<file path="src/rtl/alu_result_stage_if.sv">
// Interface between the ALU result stage and its controller: capture handshake,
// register-transfer commands, bus selects and observed register state.
interface alu_result_stage_if #(
  parameter int unsigned OP_W = 4
);
  // Capture request
  logic            in_valid;
  logic            in_ready;
  logic [OP_W-1:0] op;
  logic [63:0]     C;

  // HI/LO transfer commands and bus selects
  logic            hi_in;
  logic            lo_in;
  logic            zlo_out;
  logic            zhi_out;
  logic            hi_out;
  logic            lo_out;

  // Datapath bus
  logic [31:0]     bus_data;
  logic            bus_drive;

  // Register state and status
  logic [31:0]     z_hi;
  logic [31:0]     z_lo;
  logic [31:0]     hi_q;
  logic [31:0]     lo_q;
  logic            busy;
  logic            done;
  logic            err;

  modport master (
    output in_valid, op, C,
    output hi_in, lo_in, zlo_out, zhi_out, hi_out, lo_out,
    input  in_ready, bus_data, bus_drive,
    input  z_hi, z_lo, hi_q, lo_q, busy, done, err
  );

  modport slave (
    input  in_valid, op, C,
    input  hi_in, lo_in, zlo_out, zhi_out, hi_out, lo_out,
    output in_ready, bus_data, bus_drive,
    output z_hi, z_lo, hi_q, lo_q, busy, done, err
  );
endinterface

</file>
<file path="src/rtl/alu_result_stage.sv">
// ALU result stage: captures the 64-bit ALU result into Z (with a settle delay
// for MUL/DIV), transfers Z into HI/LO and drives one register onto the bus.
module alu_result_stage #(
  parameter int unsigned MULDIV_WAIT = 2,
  parameter int unsigned OP_W        = 4
) (
  input  logic               clk,
  input  logic               clr,
  alu_result_stage_if.slave  bus
);

  localparam int unsigned CNT_W    = (MULDIV_WAIT > 0) ? (($clog2(MULDIV_WAIT + 1) > 0) ? $clog2(MULDIV_WAIT + 1) : 1) : 1;
  localparam logic [OP_W-1:0] OP_MUL   = OP_W'(6);
  localparam logic [OP_W-1:0] OP_DIV   = OP_W'(7);
  localparam logic [OP_W-1:0] OP_LAST  = OP_W'(12);
  localparam logic [CNT_W-1:0] CNT_LOAD = (MULDIV_WAIT > 0) ? CNT_W'(MULDIV_WAIT - 1) : '0;

  typedef enum logic {
    IDLE   = 1'b0,
    SETTLE = 1'b1
  } state_e;

  state_e             state_q, state_d;
  logic [CNT_W-1:0]   cnt_q,   cnt_d;
  logic [31:0]        z_hi_q,  z_hi_d;
  logic [31:0]        z_lo_q,  z_lo_d;
  logic [31:0]        hi_q,    hi_d;
  logic [31:0]        lo_q,    lo_d;
  logic               done_q,  done_d;
  logic               err_q,   err_d;

  logic               op_legal;
  logic               op_muldiv;

  assign op_legal  = (bus.op <= OP_LAST);
  assign op_muldiv = (bus.op == OP_MUL) || (bus.op == OP_DIV);

  // State and datapath registers
  always_ff @(posedge clk or posedge clr) begin
    if (clr) begin
      state_q <= IDLE;
      cnt_q   <= '0;
      z_hi_q  <= '0;
      z_lo_q  <= '0;
      hi_q    <= '0;
      lo_q    <= '0;
      done_q  <= 1'b0;
      err_q   <= 1'b0;
    end else begin
      state_q <= state_d;
      cnt_q   <= cnt_d;
      z_hi_q  <= z_hi_d;
      z_lo_q  <= z_lo_d;
      hi_q    <= hi_d;
      lo_q    <= lo_d;
      done_q  <= done_d;
      err_q   <= err_d;
    end
  end

  // Next-state, capture and HI/LO transfer
  always_comb begin
    state_d = state_q;
    cnt_d   = cnt_q;
    z_hi_d  = z_hi_q;
    z_lo_d  = z_lo_q;
    done_d  = 1'b0;
    err_d   = 1'b0;
    hi_d    = bus.hi_in ? z_hi_q : hi_q;
    lo_d    = bus.lo_in ? z_lo_q : lo_q;

    unique case (state_q)
      IDLE: begin
        if (bus.in_valid) begin
          if (!op_legal) begin
            err_d = 1'b1;
          end else if (op_muldiv && (MULDIV_WAIT > 0)) begin
            cnt_d   = CNT_LOAD;
            state_d = SETTLE;
          end else begin
            z_hi_d = bus.C[63:32];
            z_lo_d = bus.C[31:0];
            done_d = 1'b1;
          end
        end
      end
      SETTLE: begin
        // New requests are not queued while the MUL/DIV result settles
        if (cnt_q == '0) begin
          z_hi_d  = bus.C[63:32];
          z_lo_d  = bus.C[31:0];
          done_d  = 1'b1;
          state_d = IDLE;
        end else begin
          cnt_d = cnt_q - CNT_W'(1);
        end
      end
      default: state_d = IDLE;
    endcase
  end

  // Bus read mux, fixed priority zlo > zhi > lo > hi
  always_comb begin
    bus.bus_data = 32'd0;
    if (bus.zlo_out)      bus.bus_data = z_lo_q;
    else if (bus.zhi_out) bus.bus_data = z_hi_q;
    else if (bus.lo_out)  bus.bus_data = lo_q;
    else if (bus.hi_out)  bus.bus_data = hi_q;
  end

  assign bus.bus_drive = bus.zlo_out | bus.zhi_out | bus.lo_out | bus.hi_out;
  assign bus.in_ready  = (state_q == IDLE);
  assign bus.busy      = (state_q == SETTLE);
  assign bus.z_hi      = z_hi_q;
  assign bus.z_lo      = z_lo_q;
  assign bus.hi_q      = hi_q;
  assign bus.lo_q      = lo_q;
  assign bus.done      = done_q;
  assign bus.err       = err_q;

endmodule

</file>
<file path="src/flat_wrapper.sv">
// flat-port wrapper written by rule: the top's interface ports become plain ports
module alu_result_stage_flat 
#(
  parameter int unsigned MULDIV_WAIT = 2,
  parameter int unsigned OP_W        = 4
)
  (clk, clr, bus_in_valid, bus_op, bus_C, bus_hi_in, bus_lo_in, bus_zlo_out, bus_zhi_out, bus_hi_out, bus_lo_out, bus_in_ready, bus_bus_data, bus_bus_drive, bus_z_hi, bus_z_lo, bus_hi_q, bus_lo_q, bus_busy, bus_done, bus_err);
  alu_result_stage_if #(.OP_W(OP_W)) bus_i ();
  input  logic clk;
  input  logic clr;
  input wire logic [$bits(bus_i.in_valid)-1:0] bus_in_valid;
  input wire logic [$bits(bus_i.op)-1:0] bus_op;
  input wire logic [$bits(bus_i.C)-1:0] bus_C;
  input wire logic [$bits(bus_i.hi_in)-1:0] bus_hi_in;
  input wire logic [$bits(bus_i.lo_in)-1:0] bus_lo_in;
  input wire logic [$bits(bus_i.zlo_out)-1:0] bus_zlo_out;
  input wire logic [$bits(bus_i.zhi_out)-1:0] bus_zhi_out;
  input wire logic [$bits(bus_i.hi_out)-1:0] bus_hi_out;
  input wire logic [$bits(bus_i.lo_out)-1:0] bus_lo_out;
  output wire logic [$bits(bus_i.in_ready)-1:0] bus_in_ready;
  output wire logic [$bits(bus_i.bus_data)-1:0] bus_bus_data;
  output wire logic [$bits(bus_i.bus_drive)-1:0] bus_bus_drive;
  output wire logic [$bits(bus_i.z_hi)-1:0] bus_z_hi;
  output wire logic [$bits(bus_i.z_lo)-1:0] bus_z_lo;
  output wire logic [$bits(bus_i.hi_q)-1:0] bus_hi_q;
  output wire logic [$bits(bus_i.lo_q)-1:0] bus_lo_q;
  output wire logic [$bits(bus_i.busy)-1:0] bus_busy;
  output wire logic [$bits(bus_i.done)-1:0] bus_done;
  output wire logic [$bits(bus_i.err)-1:0] bus_err;
  assign bus_i.in_valid = bus_in_valid;
  assign bus_i.op = bus_op;
  assign bus_i.C = bus_C;
  assign bus_i.hi_in = bus_hi_in;
  assign bus_i.lo_in = bus_lo_in;
  assign bus_i.zlo_out = bus_zlo_out;
  assign bus_i.zhi_out = bus_zhi_out;
  assign bus_i.hi_out = bus_hi_out;
  assign bus_i.lo_out = bus_lo_out;
  assign bus_in_ready = bus_i.in_ready;
  assign bus_bus_data = bus_i.bus_data;
  assign bus_bus_drive = bus_i.bus_drive;
  assign bus_z_hi = bus_i.z_hi;
  assign bus_z_lo = bus_i.z_lo;
  assign bus_hi_q = bus_i.hi_q;
  assign bus_lo_q = bus_i.lo_q;
  assign bus_busy = bus_i.busy;
  assign bus_done = bus_i.done;
  assign bus_err = bus_i.err;
  alu_result_stage #(.MULDIV_WAIT(MULDIV_WAIT), .OP_W(OP_W)) u_core (.clk(clk), .clr(clr), .bus(bus_i));
endmodule
</file>
<file path="config.mk">
export PLATFORM = asap7
export DESIGN_NAME = alu_result_stage_flat
export DESIGN_NICKNAME = d
export VERILOG_FILES = /design/src/rtl/alu_result_stage_if.sv /design/src/rtl/alu_result_stage.sv /design/src/flat_wrapper.sv
export SDC_FILE = /design/constraint.sdc
export NUM_CORES = 1
export LEC_CHECK = 0
export BUFFER_PORTS_ARGS = -buffer_cell BUFx2_ASAP7_75t_R
export CAP_MARGIN = 20
export CORE_MARGIN = 2.5
export CORE_UTILIZATION = 40
export CORNER = TC
export DETAILED_ROUTE_END_ITERATION = 12
export GPL_ROUTABILITY_DRIVEN = 0
export GPL_TIMING_DRIVEN = 1
export PLACE_DENSITY = 0.65
export SLEW_MARGIN = 10
export SYNTH_ARGS = -nofsm -noshare
export SYNTH_HDL_FRONTEND = slang
export SYNTH_SLANG_ARGS = --single-unit
</file>
<file path="constraint.sdc">
# times in ps, capacitances in fF
create_clock -name clk -period 470 [get_ports clk]
set_input_delay 70.5 -clock clk [delete_from_list [all_inputs] [get_ports clk]]
set_output_delay 70.5 -clock clk [all_outputs]
set_load 1 [all_outputs]
</file>
Word level (Yosys, flattened, before mapping)
Cells that the tools add are included.

Output and inout bits: 165. Input port bits: 77. Flip-flop bits (word level): 133. Word-level logic and storage cells: 58.

Reduce and logical (&&, ||, !) cells: 4. Order comparisons: 1. Multiplexer cells: 32. Add/subtract/negate cells: 1. Equal/unequal tests: 8. Bitwise gates (word level): 4.

Operators with widths (count): two-way mux 32 bit (12); case mux 32 bit (2 select lines) (2); two-way mux 1 bit (11); == test 4 x 3 -> 1 bit (second input constant) (2); two-way mux 2 bit (4); inequality test 2 bit (second input constant) (4); AND reduction 4 bit (2); <= comparator 4 bit (second input constant) (1); inequality test 2 x 1 -> 1 bit (second input constant) (2); case mux 1 bit (2 select lines) (2); case mux 2 bit (2 select lines) (1); OR 1 bit (3); logical NOT 2 bit (1); subtractor 2 x 1 -> 2 bit (second input constant) (1); logical OR 1 bit (1); NOT 1 bit (1).

Logic depth before layout (Yosys ltp)
Gate-level depths: netlist (run 1).

Word-level depth: 6. Gate-level depth with buffers: 6. Gate-level depth less buffers: 4.

Least setup slack after synthesis (run 1)
Ideal clock, no wire load.

Path type: input port to output port. Start: input port bus_lo_out. End: output port bus_bus_data[0]. Stages on the path: 5. Data required time: 399.5 ps. Setup slack: 206.0 ps. Data arrival time: 193.5 ps. Cell sequence: INVx1 BUFx2 OR3x1 OA211x2 AOI21x1.

Cells in the longest elaborated chain, start to end: 3.

Ends and longest elaborated chain: from (decl) (RTL line flat_wrapper.sv:19) `input wire logic [$bits(bus_i.lo_out)-1:0] bus_lo_out;`; two-way mux 32 bit (RTL line alu_result_stage.sv:107) `else if (bus.lo_out) bus.bus_data = lo_q;`; two-way mux 32 bit (RTL line alu_result_stage.sv:106) `else if (bus.zhi_out) bus.bus_data = z_hi_q;`; two-way mux 32 bit (RTL line alu_result_stage.sv:105) `if (bus.zlo_out) bus.bus_data = z_lo_q;`; to (decl) (RTL line flat_wrapper.sv:21) `output wire logic [$bits(bus_i.bus_data)-1:0] bus_bus_data;`.

No other way between the ends.

Final worst setup path (run 1)
Start: input port bus_zlo_out. End: output port bus_bus_data[19].

Cells in the longest elaborated chain, start to end: 1.

Ends and longest elaborated chain: from (decl) (RTL line flat_wrapper.sv:16) `input wire logic [$bits(bus_i.zlo_out)-1:0] bus_zlo_out;`; two-way mux 32 bit (RTL line alu_result_stage.sv:105).

No other way between the ends.

==> results.cfg, run 1 <==
[critical_path]
required_ps = 400
cp_max_fo = 25
r2r-start = u_core.bus.busy$_DFF_PP0_
cp-start-kind = input pin
critPathLaunch = bus_zlo_out
cp_num_buf_inv = 3
setup.worst_path.end_class = output port
max_stage_delay_ps = 52
reg2reg_depth = 5
worst-path-stages = 6
crit_slowest_cell = BUFx3
path_cells = BUFx3, BUFx3, AOI21x1, OA211x2, AOI21x1, BUFx2
critPathArrivalTime_ps = 271
critical_path_class = in -> out
crit_family = buffers and inverters

[sta]
tightest_slew_ps = 190
hold-worst-slack_ps = 5.33
final-hold-violation-count = 0
finalCritPeriodShare_pct = 72.6
setup_tns_ps = 0
drv_slew = 0
fmax_ghz = 2.93
fin_crit_ps = 341
rsz0062_at_grt = no
clock_skew_ps = 5.38
slew_headroom_pct = 40.6
setup_slack_ps = 129
setup_viol = 0

[yosys]
yosys-top-cells-area = DFFASRHQNx1 (49%), OA21x2 (13%), AOI21x1 (7.4%)
synthMostInstantiatedCell = INVx1
syn_inst = 726
synthArstFlopShare_pct = 100
netlist.area_leader.share_pct = 49.4
yosys_register_bits = 133
ys_seq_area_share_pct = 49.4
ys_top_cells_by_count = INVx1 (136), DFFASRHQNx1 (133), OA21x2 (130)
synth_cell_types = 22
synth_top_area_cell = DFFASRHQNx1
synth_area_um2 = 102
avgSynthCellArea_um2 = 0.141
yosysWarningCount = 1
synth_flop_cell = DFFASRHQNx1

[clock_tree]
cts.htree.levels = 4
cts-root-buf = BUFx4
tritoncts = built
clk_latency_ps = 85
numCtsBuffers = 17
clk_pin_slew_worst_paths_ps = 17
cts_buffer_depth = 2
cts_hold_buf = 0
cts.repair.resized = 0
cts_setup_buffers = 0
cts_sinks = 133

[floorplanning]
start_util_pct = 40.9
die_y_um = 21.0
die_area_um2 = 440
ioPinCount = 242
core_area_um2 = 249
die_w_um = 21.0
row_count = 58

[global_route]
grt_pass1_wl_um = 4330
grt_start_max_net_pins = 134
grtUsageTotal_pct = 7.95
grt_pass1_vias = 7120
gr-total-overflow = 0

[power_and_ir_drop]
power_density_nw_per_um2 = 13800
vdd_drop_max_mv = 4.80
p_leak_nw = 90.5

[layout]
drive_above_1_share_pct = 41.9
ff_latch_area_um2 = 50.4
nNetsFinal = 1154
post-route-util_pct = 52.3
synthToLayoutAreaGrowth_pct = 27.8
n_fill_cell = 1435
n_antenna_cell = 0
multiInputGateArea_um2 = 39.8

[outcome]
status = finished clean

[route]
dr.pass1.iters = 4
post-route-drc-count = 0
via_per_inst = 6.67
first_iter_violations = 205
wl_um = 2980
routedWlPerCell_um = 2.47
ant_nets = 0
vias = 8049

[run]
drv_cap = 0

[min_path]
hp-class = in -> async

[place]
numPortBuffers = 241
dp_hpwl_um = 2160
place_ws_ps = 125
layout by cell type, fill, tap and decap left out, drive strengths merged, types with 2 or more instances in the layout:
master     synthesis  final
AO21              67     67
NAND2             66     66
INV              137    147
CKINVDC            0      2
OA21             130    130
BUF               55    275
OR3               34     34
TIEHI              1    133
OA211             32     32
DFFASRHQN        133    133
OR2                2      2
AND4               2      2
AOI21             65     65
routing by layer:
layer / vias up / wire (um) / track usage, %
M7: - / 0 / 0
M6: 2 / 0 / 0
M5: 2 / 213 / 3.50
M4: 146 / 449 / 5.03
M3: 563 / 1250 / 14.1
M2: 4405 / 1070 / 16.9
M1: 2931 / - / -
cells by family (layout without fill, tap and decap cells):
kind of cell           Yosys count  in the layout  synth area share (%)
other                            1            133                0.0429
flip-flops                     133            133                  49.4
AO/OA/AOI/OAI                  294            294                  29.8
buffers and inverters          192            424                  11.5
AND/OR/NAND/NOR                106            106                  9.20
metrics by stage:
stage               area (um2)  std cells  power, mW
finish                     130       1206       1.80
global route               130       1206       1.88
CTS                        130       1205       1.82
detailed placement         125       1173       1.48
global placement           125       1173       1.48
floorplan                  108        858       1.22
area by class of cell:
type | instances | share of cell area [%]
well taps | 116 | 2.59
tie cells | 133 | 4.46
inverters | 137 | 4.64
clock buffers | 20 | 2.95
multi-input cells | 400 | 30.5
repair buffers | 255 | 15.0
flip-flops and latches | 133 | 38.6
clock inverters | 12 | 1.18
sequential cells by signal, indices dropped and copies added, names as in the netlist:
signal           count
u_core.bus.busy      1
u_core.bus.done      1
u_core.bus.err       1
u_core.bus.hi_q     32
u_core.bus.lo_q     32
u_core.bus.z_hi     32
u_core.bus.z_lo     32
u_core.cnt_q         2
where the power goes:
group          internal (mW)  total (mW)  leakage, nW  switching (mW)
registers              0.559       0.678         25.1           0.118
logic                  0.400       0.782         58.3           0.382
clock network          0.182       0.335         7.07           0.153
final timing paths:
check | to | slack [ps]
worst max-delay path | bus_bus_data[19] | 129
worst min-delay path | u_core.bus.z_lo[28]$_DFFE_PP0P_ | 5
worst max register to register | u_core.bus.z_hi[2]$_DFFE_PP0P_ | 146
worst min register to register | u_core.cnt_q[1]$_DFFE_PP0P_ | 56
max in group asynchronous | u_core.bus.hi_q[11]$_DFFE_PP0P_ | 337
min in group clk | u_core.bus.err$_DFF_PP0_ | 11
worst min-delay path, stage by stage:
cell    delay (ps)
BUFx2           18
INVx4            7
BUFx10          25
(Power assumes the default switching activity.)
==> run 2, diff against run 1 <==
--- a/config.mk
+++ b/config.mk
@@ -5,6 +5,7 @@
 export SDC_FILE = /design/constraint.sdc
 export NUM_CORES = 1
 export LEC_CHECK = 0
+export ABC_AREA = 1
 export BUFFER_PORTS_ARGS = -buffer_cell BUFx2_ASAP7_75t_R
 export CAP_MARGIN = 20
 export CORE_MARGIN = 2.5
@@ -13,7 +14,7 @@
 export DETAILED_ROUTE_END_ITERATION = 12
 export GPL_ROUTABILITY_DRIVEN = 0
 export GPL_TIMING_DRIVEN = 1
-export PLACE_DENSITY = 0.65
+export PLACE_DENSITY = 0.67
 export SLEW_MARGIN = 10
 export SYNTH_ARGS = -nofsm -noshare
 export SYNTH_HDL_FRONTEND = slang
==> constraint.sdc (replaced) <==
# times in ps, capacitances in fF
create_clock -name clk -period 280 [get_ports clk]
set_input_delay 42 -clock clk [delete_from_list [all_inputs] [get_ports clk]]
set_output_delay 42 -clock clk [all_outputs]
set_load 1 [all_outputs]
==> run 2 against run 1 <==
- worst hold slack gained 0.50 ps
- critical path type is now reg -> out
- cell area increased by 19%
- via count is 10% higher
==> results.cfg, run 2 <==
[outcome]
status = finished clean

[yosys]
synthMostInstantiatedCell = INVx1
synth_flop_cell = DFFASRHQNx1
synth_top_area_cell = DFFASRHQNx1
ys_seq_area_share_pct = 44.1
synthArstFlopShare_pct = 100
netlist.area_leader.share_pct = 44.1
syn_inst = 824
synth_cell_types = 22
avgSynthCellArea_um2 = 0.139
synth_area_um2 = 114
yosys-top-cells-area = DFFASRHQNx1 (44%), NAND2x2 (14%), NAND2x1 (6.7%)
yosys_register_bits = 133
ys_top_cells_by_count = INVx1 (140), DFFASRHQNx1 (133), NAND2x2 (110)
yosysWarningCount = 1

[power_and_ir_drop]
cell_internal_pwr_mw = 1.62
p_leak_nw = 107
vdd_drop_max_mv = 4.54
power_density_nw_per_um2 = 17300
p_clk_share_pct = 20.9
p_switching_mw = 1.06
seqPwrFrac_pct = 34.3
p_comb_share_pct = 44.7
switching_share_pct = 39.5

[sta]
setup_tns_ps = 0
drv_slew = 0
fin_crit_ps = 270
final-hold-violation-count = 0
slew_headroom_pct = 56.5
clock_skew_ps = 5.44
finalCritPeriodShare_pct = 96.4
setup_viol = 0
fmax_ghz = 3.71
tightest_slew_ps = 139
rsz0062_at_grt = no
setup_slack_ps = 10.1

[critical_path]
max_stage_delay_ps = 62
setup.worst_path.end_class = output port
critical_path_class = reg -> out
path_cells = OA21x2, OA21x2, AOI21x1, BUFx3
critPathArrivalTime_ps = 228
required_ps = 238
reg2reg_depth = 6
cp_max_fo = 2
crit_slowest_cell = DFFASRHQNx1
crit_path_frequent_cell = OA21x2
cp-start-kind = register

[clock_tree]
clk_latency_ps = 84
numCtsBuffers = 17
cts-root-buf = BUFx4
cts.htree.levels = 4
tritoncts = built
cts_sinks = 133
clk_pin_slew_worst_paths_ps = 17
cts_buffer_depth = 2

[floorplanning]
row_count = 61
start_util_pct = 41.2
die_y_um = 21.9
core_area_um2 = 277
die_w_um = 21.9
die_area_um2 = 480
ioPinCount = 242

[global_route]
grt_start_max_net_pins = 65
grt_pass1_vias = 8628
grt_pass1_wl_um = 4970
grtUsageTotal_pct = 8.21
gr-total-overflow = 0

[place]
place_ws_ps = 18.3
numPortBuffers = 241
dp_hpwl_um = 2450
dp.cells = 1311

[layout]
layout_commonest_cell = BUFx2
drive_above_1_share_pct = 48.7
post-route-util_pct = 56.0
nNetsFinal = 1420
n_antenna_cell = 0
stdcell_count = 1478
layout_common_cells = BUFx2 (372), INVx1 (138), DFFASRHQNx1 (133), TIEHIx1 (133), NAND2x2 (110)
synthToLayoutAreaGrowth_pct = 35.9

[route]
via_per_inst = 6.02
first_iter_violations = 147
post-route-drc-count = 0
ant_nets = 0
vias = 8891
routedWlPerCell_um = 2.19
wl_um = 3230
dr.pass1.iters = 3

[min_path]
hp-class = in -> async

[run]
drv_cap = 0
-- run 2: changes by cell type in the layout (fill, tap and decap cells not counted), sizes merged, moves of 3 or more --
| cell | change |
|---|---|
| AND2 | +32 |
| AO21 | -3 |
| AOI21 | -30 |
| BUF | +159 |
| INV | +9 |
| NAND2 | +131 |
| NOR2 | +69 |
| OA21 | -66 |
| OA211 | -32 |
-- run 2: cell type report --
class | instances | area (um2)
Clock buffer | 20 | 3.79
Clock inverter | 12 | 1.20
Fill cell | 1544 | 122
Inverter | 144 | 6.43
Multi-Input combinational cell | 500 | 52.5
Sequential cell | 133 | 50.4
Tap cell | 122 | 3.56
Tie cell | 133 | 5.82
Timing Repair Buffer | 414 | 31.6
-- run 2: final timing paths --
| kind | slack, ps | from | end |
|---|---|---|---|
| max in group asynchronous | 166 | clr | u_core.bus.hi_q[31]$_DFFE_PP0P_ |
| min in group clk | 11 | bus_C[21] | u_core.bus.z_lo[21]$_DFFE_PP0P_ |
| setup reg to reg | 11 | u_core.bus.busy$_DFF_PP0_ | u_core.bus.z_lo[8]$_DFFE_PP0P_ |
| hold reg to reg | 69 | u_core.cnt_q[0]$_DFFE_PP0P_ | u_core.cnt_q[0]$_DFFE_PP0P_ |
| hold / removal | 6 | clr | u_core.bus.lo_q[14]$_DFFE_PP0P_ |
| setup / recovery | 10 | u_core.bus.z_hi[23]$_DFFE_PP0P_ | bus_bus_data[23] |
-- run 2: timing repair --
item / CTS / global route
hold buffers: 132 / 0
endpoints found under the setup margin: 2 / 8
hold endpoints to repair: 99 / 0
resized for setup: 0 / 3
setup buffers: 2 / 1
-- run 2: layer usage --
metal  wire length, um  vias to the layer above  track usage, %
M4                 443                      150            4.60
M6                   0                        0               0
M7                   0                        -               0
M2                1070                     4771            16.3
M3                1510                      571            16.1
M5                 209                        0            3.37
M1                   -                     3399               -
-- run 2: power by group through the flow --
stage / Sequential [mW] / Clock [mW] / Combinational, mW
5_1_grt: 0.933 / 0.586 / 1.28
6_report: 0.920 / 0.561 / 1.20
4_1_cts: 0.920 / 0.569 / 1.22
2_1_floorplan: 0.911 / 0 / 0.805
3_5_place_dp: 0.934 / 0 / 1.18
3_3_place_gp: 0.931 / 0 / 1.17
-- run 2: cells by family after synthesis --
family                 count (synthesis)  share of synthesized area, %
AO/OA/AOI/OAI                        167                          14.7
flip-flops                           133                          44.1
other                                  1                        0.0383
buffers and inverters                190                          9.89
AND/OR/NAND/NOR                      333                          31.3
-- run 2: critical path, delay by kind of cell, from the launching register on --
kind	cells	cell delay [ps]
compound gates	3	62
flops	1	62
buf+inv	1	20
-- run 2: stage by stage --
step | cell area (um2) | power, mW | hold slack (ps)
3_5_place_dp | 140 | 2.11 | 65.4
2_1_floorplan | 120 | 1.72 | 48.4
3_3_place_gp | 140 | 2.10 | 65.7
4_1_cts | 155 | 2.71 | 7.26
5_1_grt | 155 | 2.80 | 4.29
6_report | 155 | 2.68 | 5.83
==> run 3, diff against run 2 <==
--- a/config.mk
+++ b/config.mk
@@ -5,7 +5,6 @@
 export SDC_FILE = /design/constraint.sdc
 export NUM_CORES = 1
 export LEC_CHECK = 0
-export ABC_AREA = 1
 export BUFFER_PORTS_ARGS = -buffer_cell BUFx2_ASAP7_75t_R
 export CAP_MARGIN = 20
 export CORE_MARGIN = 2.5
@@ -14,7 +13,7 @@
 export DETAILED_ROUTE_END_ITERATION = 12
 export GPL_ROUTABILITY_DRIVEN = 0
 export GPL_TIMING_DRIVEN = 1
-export PLACE_DENSITY = 0.67
+export PLACE_DENSITY = 0.68
 export SLEW_MARGIN = 10
 export SYNTH_ARGS = -nofsm -noshare
 export SYNTH_HDL_FRONTEND = slang
==> run 3 against run 2 <==
- fmax fell by 8.6%
- total power rose by 27%
- the run now ends with setup timing unresolved
- via count rose by 2.2%
==> results.cfg, run 3 (synthesis results as in run 1) <==
[layout]
stdcell_count = 1382
n_fill_cell = 1383
synthToLayoutAreaGrowth_pct = 42.9
layout_common_cells = BUFx2 (279), BUFx3 (139), DFFASRHQNx1 (133), TIEHIx1 (133), OA21x2 (130)
nNetsFinal = 1330
n_antenna_cell = 0
drive_above_1_share_pct = 52.5
layout_commonest_cell = BUFx2

[power_and_ir_drop]
fin_total_pwr_mw = 3.39
p_leak_nw = 110
p_switching_mw = 1.19
vdd_drop_max_mv = 7.18
p_comb_share_pct = 49.3
seqPwrFrac_pct = 33.7
switching_share_pct = 35.2
power_density_nw_per_um2 = 23300
cell_internal_pwr_mw = 2.20
p_clk_share_pct = 17.0

[outcome]
status = finished with violations
violations = setup timing

[critical_path]
cp-start-kind = register
critPathArrivalTime_ps = 253
required_ps = 238
critical_path_class = reg -> out
cp_max_fo = 2
setup.worst_path.end_class = output port

[clock_tree]
clk_latency_ps = 84
clk_pin_slew_worst_paths_ps = 17
cts_buffer_depth = 2
numCtsBuffers = 17
cts.htree.levels = 4
cts_sinks = 133
tritoncts = built
cts-root-buf = BUFx4

[place]
dp.cells = 1185
dp_hpwl_um = 2300
numPortBuffers = 241

[global_route]
grtUsageTotal_pct = 8.56
grt_start_max_net_pins = 66
gr-total-overflow = 0
grt_pass1_wl_um = 4710
grt_pass1_vias = 8094

[sta]
drv_slew = 0
fin_crit_ps = 295
setup_viol = 32
finalCritPeriodShare_pct = 106
tightest_slew_ps = 139
final-hold-violation-count = 0
clock_skew_ps = 5.93
hold-worst-slack_ps = 4.58
fmax_ghz = 3.38
slew_headroom_pct = 56.7
setup_slack_ps = -15.4
rsz0062_at_grt = yes

[route]
ant_nets = 0
wl_um = 3220
first_iter_violations = 207
post-route-drc-count = 0
vias = 9088
dr.pass1.iters = 4
routedWlPerCell_um = 2.33
via_per_inst = 6.58

[floorplanning]
die_y_um = 21.0
core_area_um2 = 249
die_area_um2 = 440
start_util_pct = 40.9
die_w_um = 21.0
ioPinCount = 242
row_count = 58

[run]
drv_cap = 0

[min_path]
hp-class = in -> reg
run 3: changes by cell type in the layout (fill, tap and decap cells not counted), moves of 29 or more:
cell	before	now
BUFx3	30	139
NAND2x2	110	1
BUFx2	372	279
NOR2x1	69	0
OA21x2	64	130
INVx1	138	103
AND2x2	33	1
OA211x2	0	32
AOI21x1	35	65
INVx2	4	33
run 3: final timing paths:
kind	startpoint	to	slack [ps]	cells past startpoint
max in group asynchronous	clr	u_core.bus.z_hi[3]$_DFFE_PP0P_	159	5
hold reg to reg	u_core.cnt_q[1]$_DFFE_PP0P_	u_core.cnt_q[1]$_DFFE_PP0P_	57	1
setup reg to reg	u_core.bus.busy$_DFF_PP0_	u_core.bus.z_hi[9]$_DFFE_PP0P_	22	5
hold / removal	bus_hi_in	u_core.bus.hi_q[25]$_DFFE_PP0P_	5	3
min in group asynchronous	clr	u_core.bus.lo_q[10]$_DFFE_PP0P_	10	4
setup / recovery	u_core.bus.z_hi[19]$_DFFE_PP0P_	bus_bus_data[19]	-15	5
run 3: layer usage:
layer	share of wire (%)	wire length (um)	global-route usage, %	vias up
M3	45	1460	16.5	733
M7	0	0	0	-
M2	33	1050	17.8	4912
M4	16	521	5.08	150
M1	-	-	-	3283
M6	0	0	0	4
M5	5.7	183	2.79	6
run 3: layout make-up:
type	count	area (um2)	share of cell area, %
clock buffer	21	4.02	2.76
clock inverter	11	1.31	0.900
inverter	137	6.52	4.47
multi-input combinational	400	39.8	27.3
sequential	133	50.4	34.6
tap	116	3.38	2.32
tie	133	5.82	3.99
timing repair buffer	431	34.5	23.7
run 3: per-stage QoR:
stage               setup TNS, ps  util (%)  setup slack, ps  cell area [um2]
detailed placement              0      50.6             22.4              126
global placement                0      50.6             23.9              126
floorplan                       0         -             51.0              108
CTS                          -391      57.5            -17.1              143
global route                 -652      58.5            -26.0              146
finish                       -336      58.5            -15.4              146
run 3: what timing repair did:
action | CTS | global route
hold buffers | 70 | 0
cloned | 0 | 0
resized for setup | 64 | 0
endpoints found under the hold margin | 104 | 0
setup buffers | 68 | 27
pin swaps | 24 | 9
endpoints found under the setup margin | 32 | 32
run 3: power by group through the flow:
stage | clock [mW] | sequential, mW | combinational, mW
floorplan | 0 | 1.13 | 0.917
global placement | 0 | 1.15 | 1.35
detailed placement | 0 | 1.15 | 1.35
CTS | 0.580 | 1.14 | 1.61
global route | 0.599 | 1.16 | 1.77
finish | 0.576 | 1.14 | 1.67
run 3: critical path, stage by stage (launching register included):
cell and delay (ps):
DFFASRHQNx1 68, INVx2 16, AOI21x1 11, OA211x2 40
AOI21x1 13, BUFx3 21
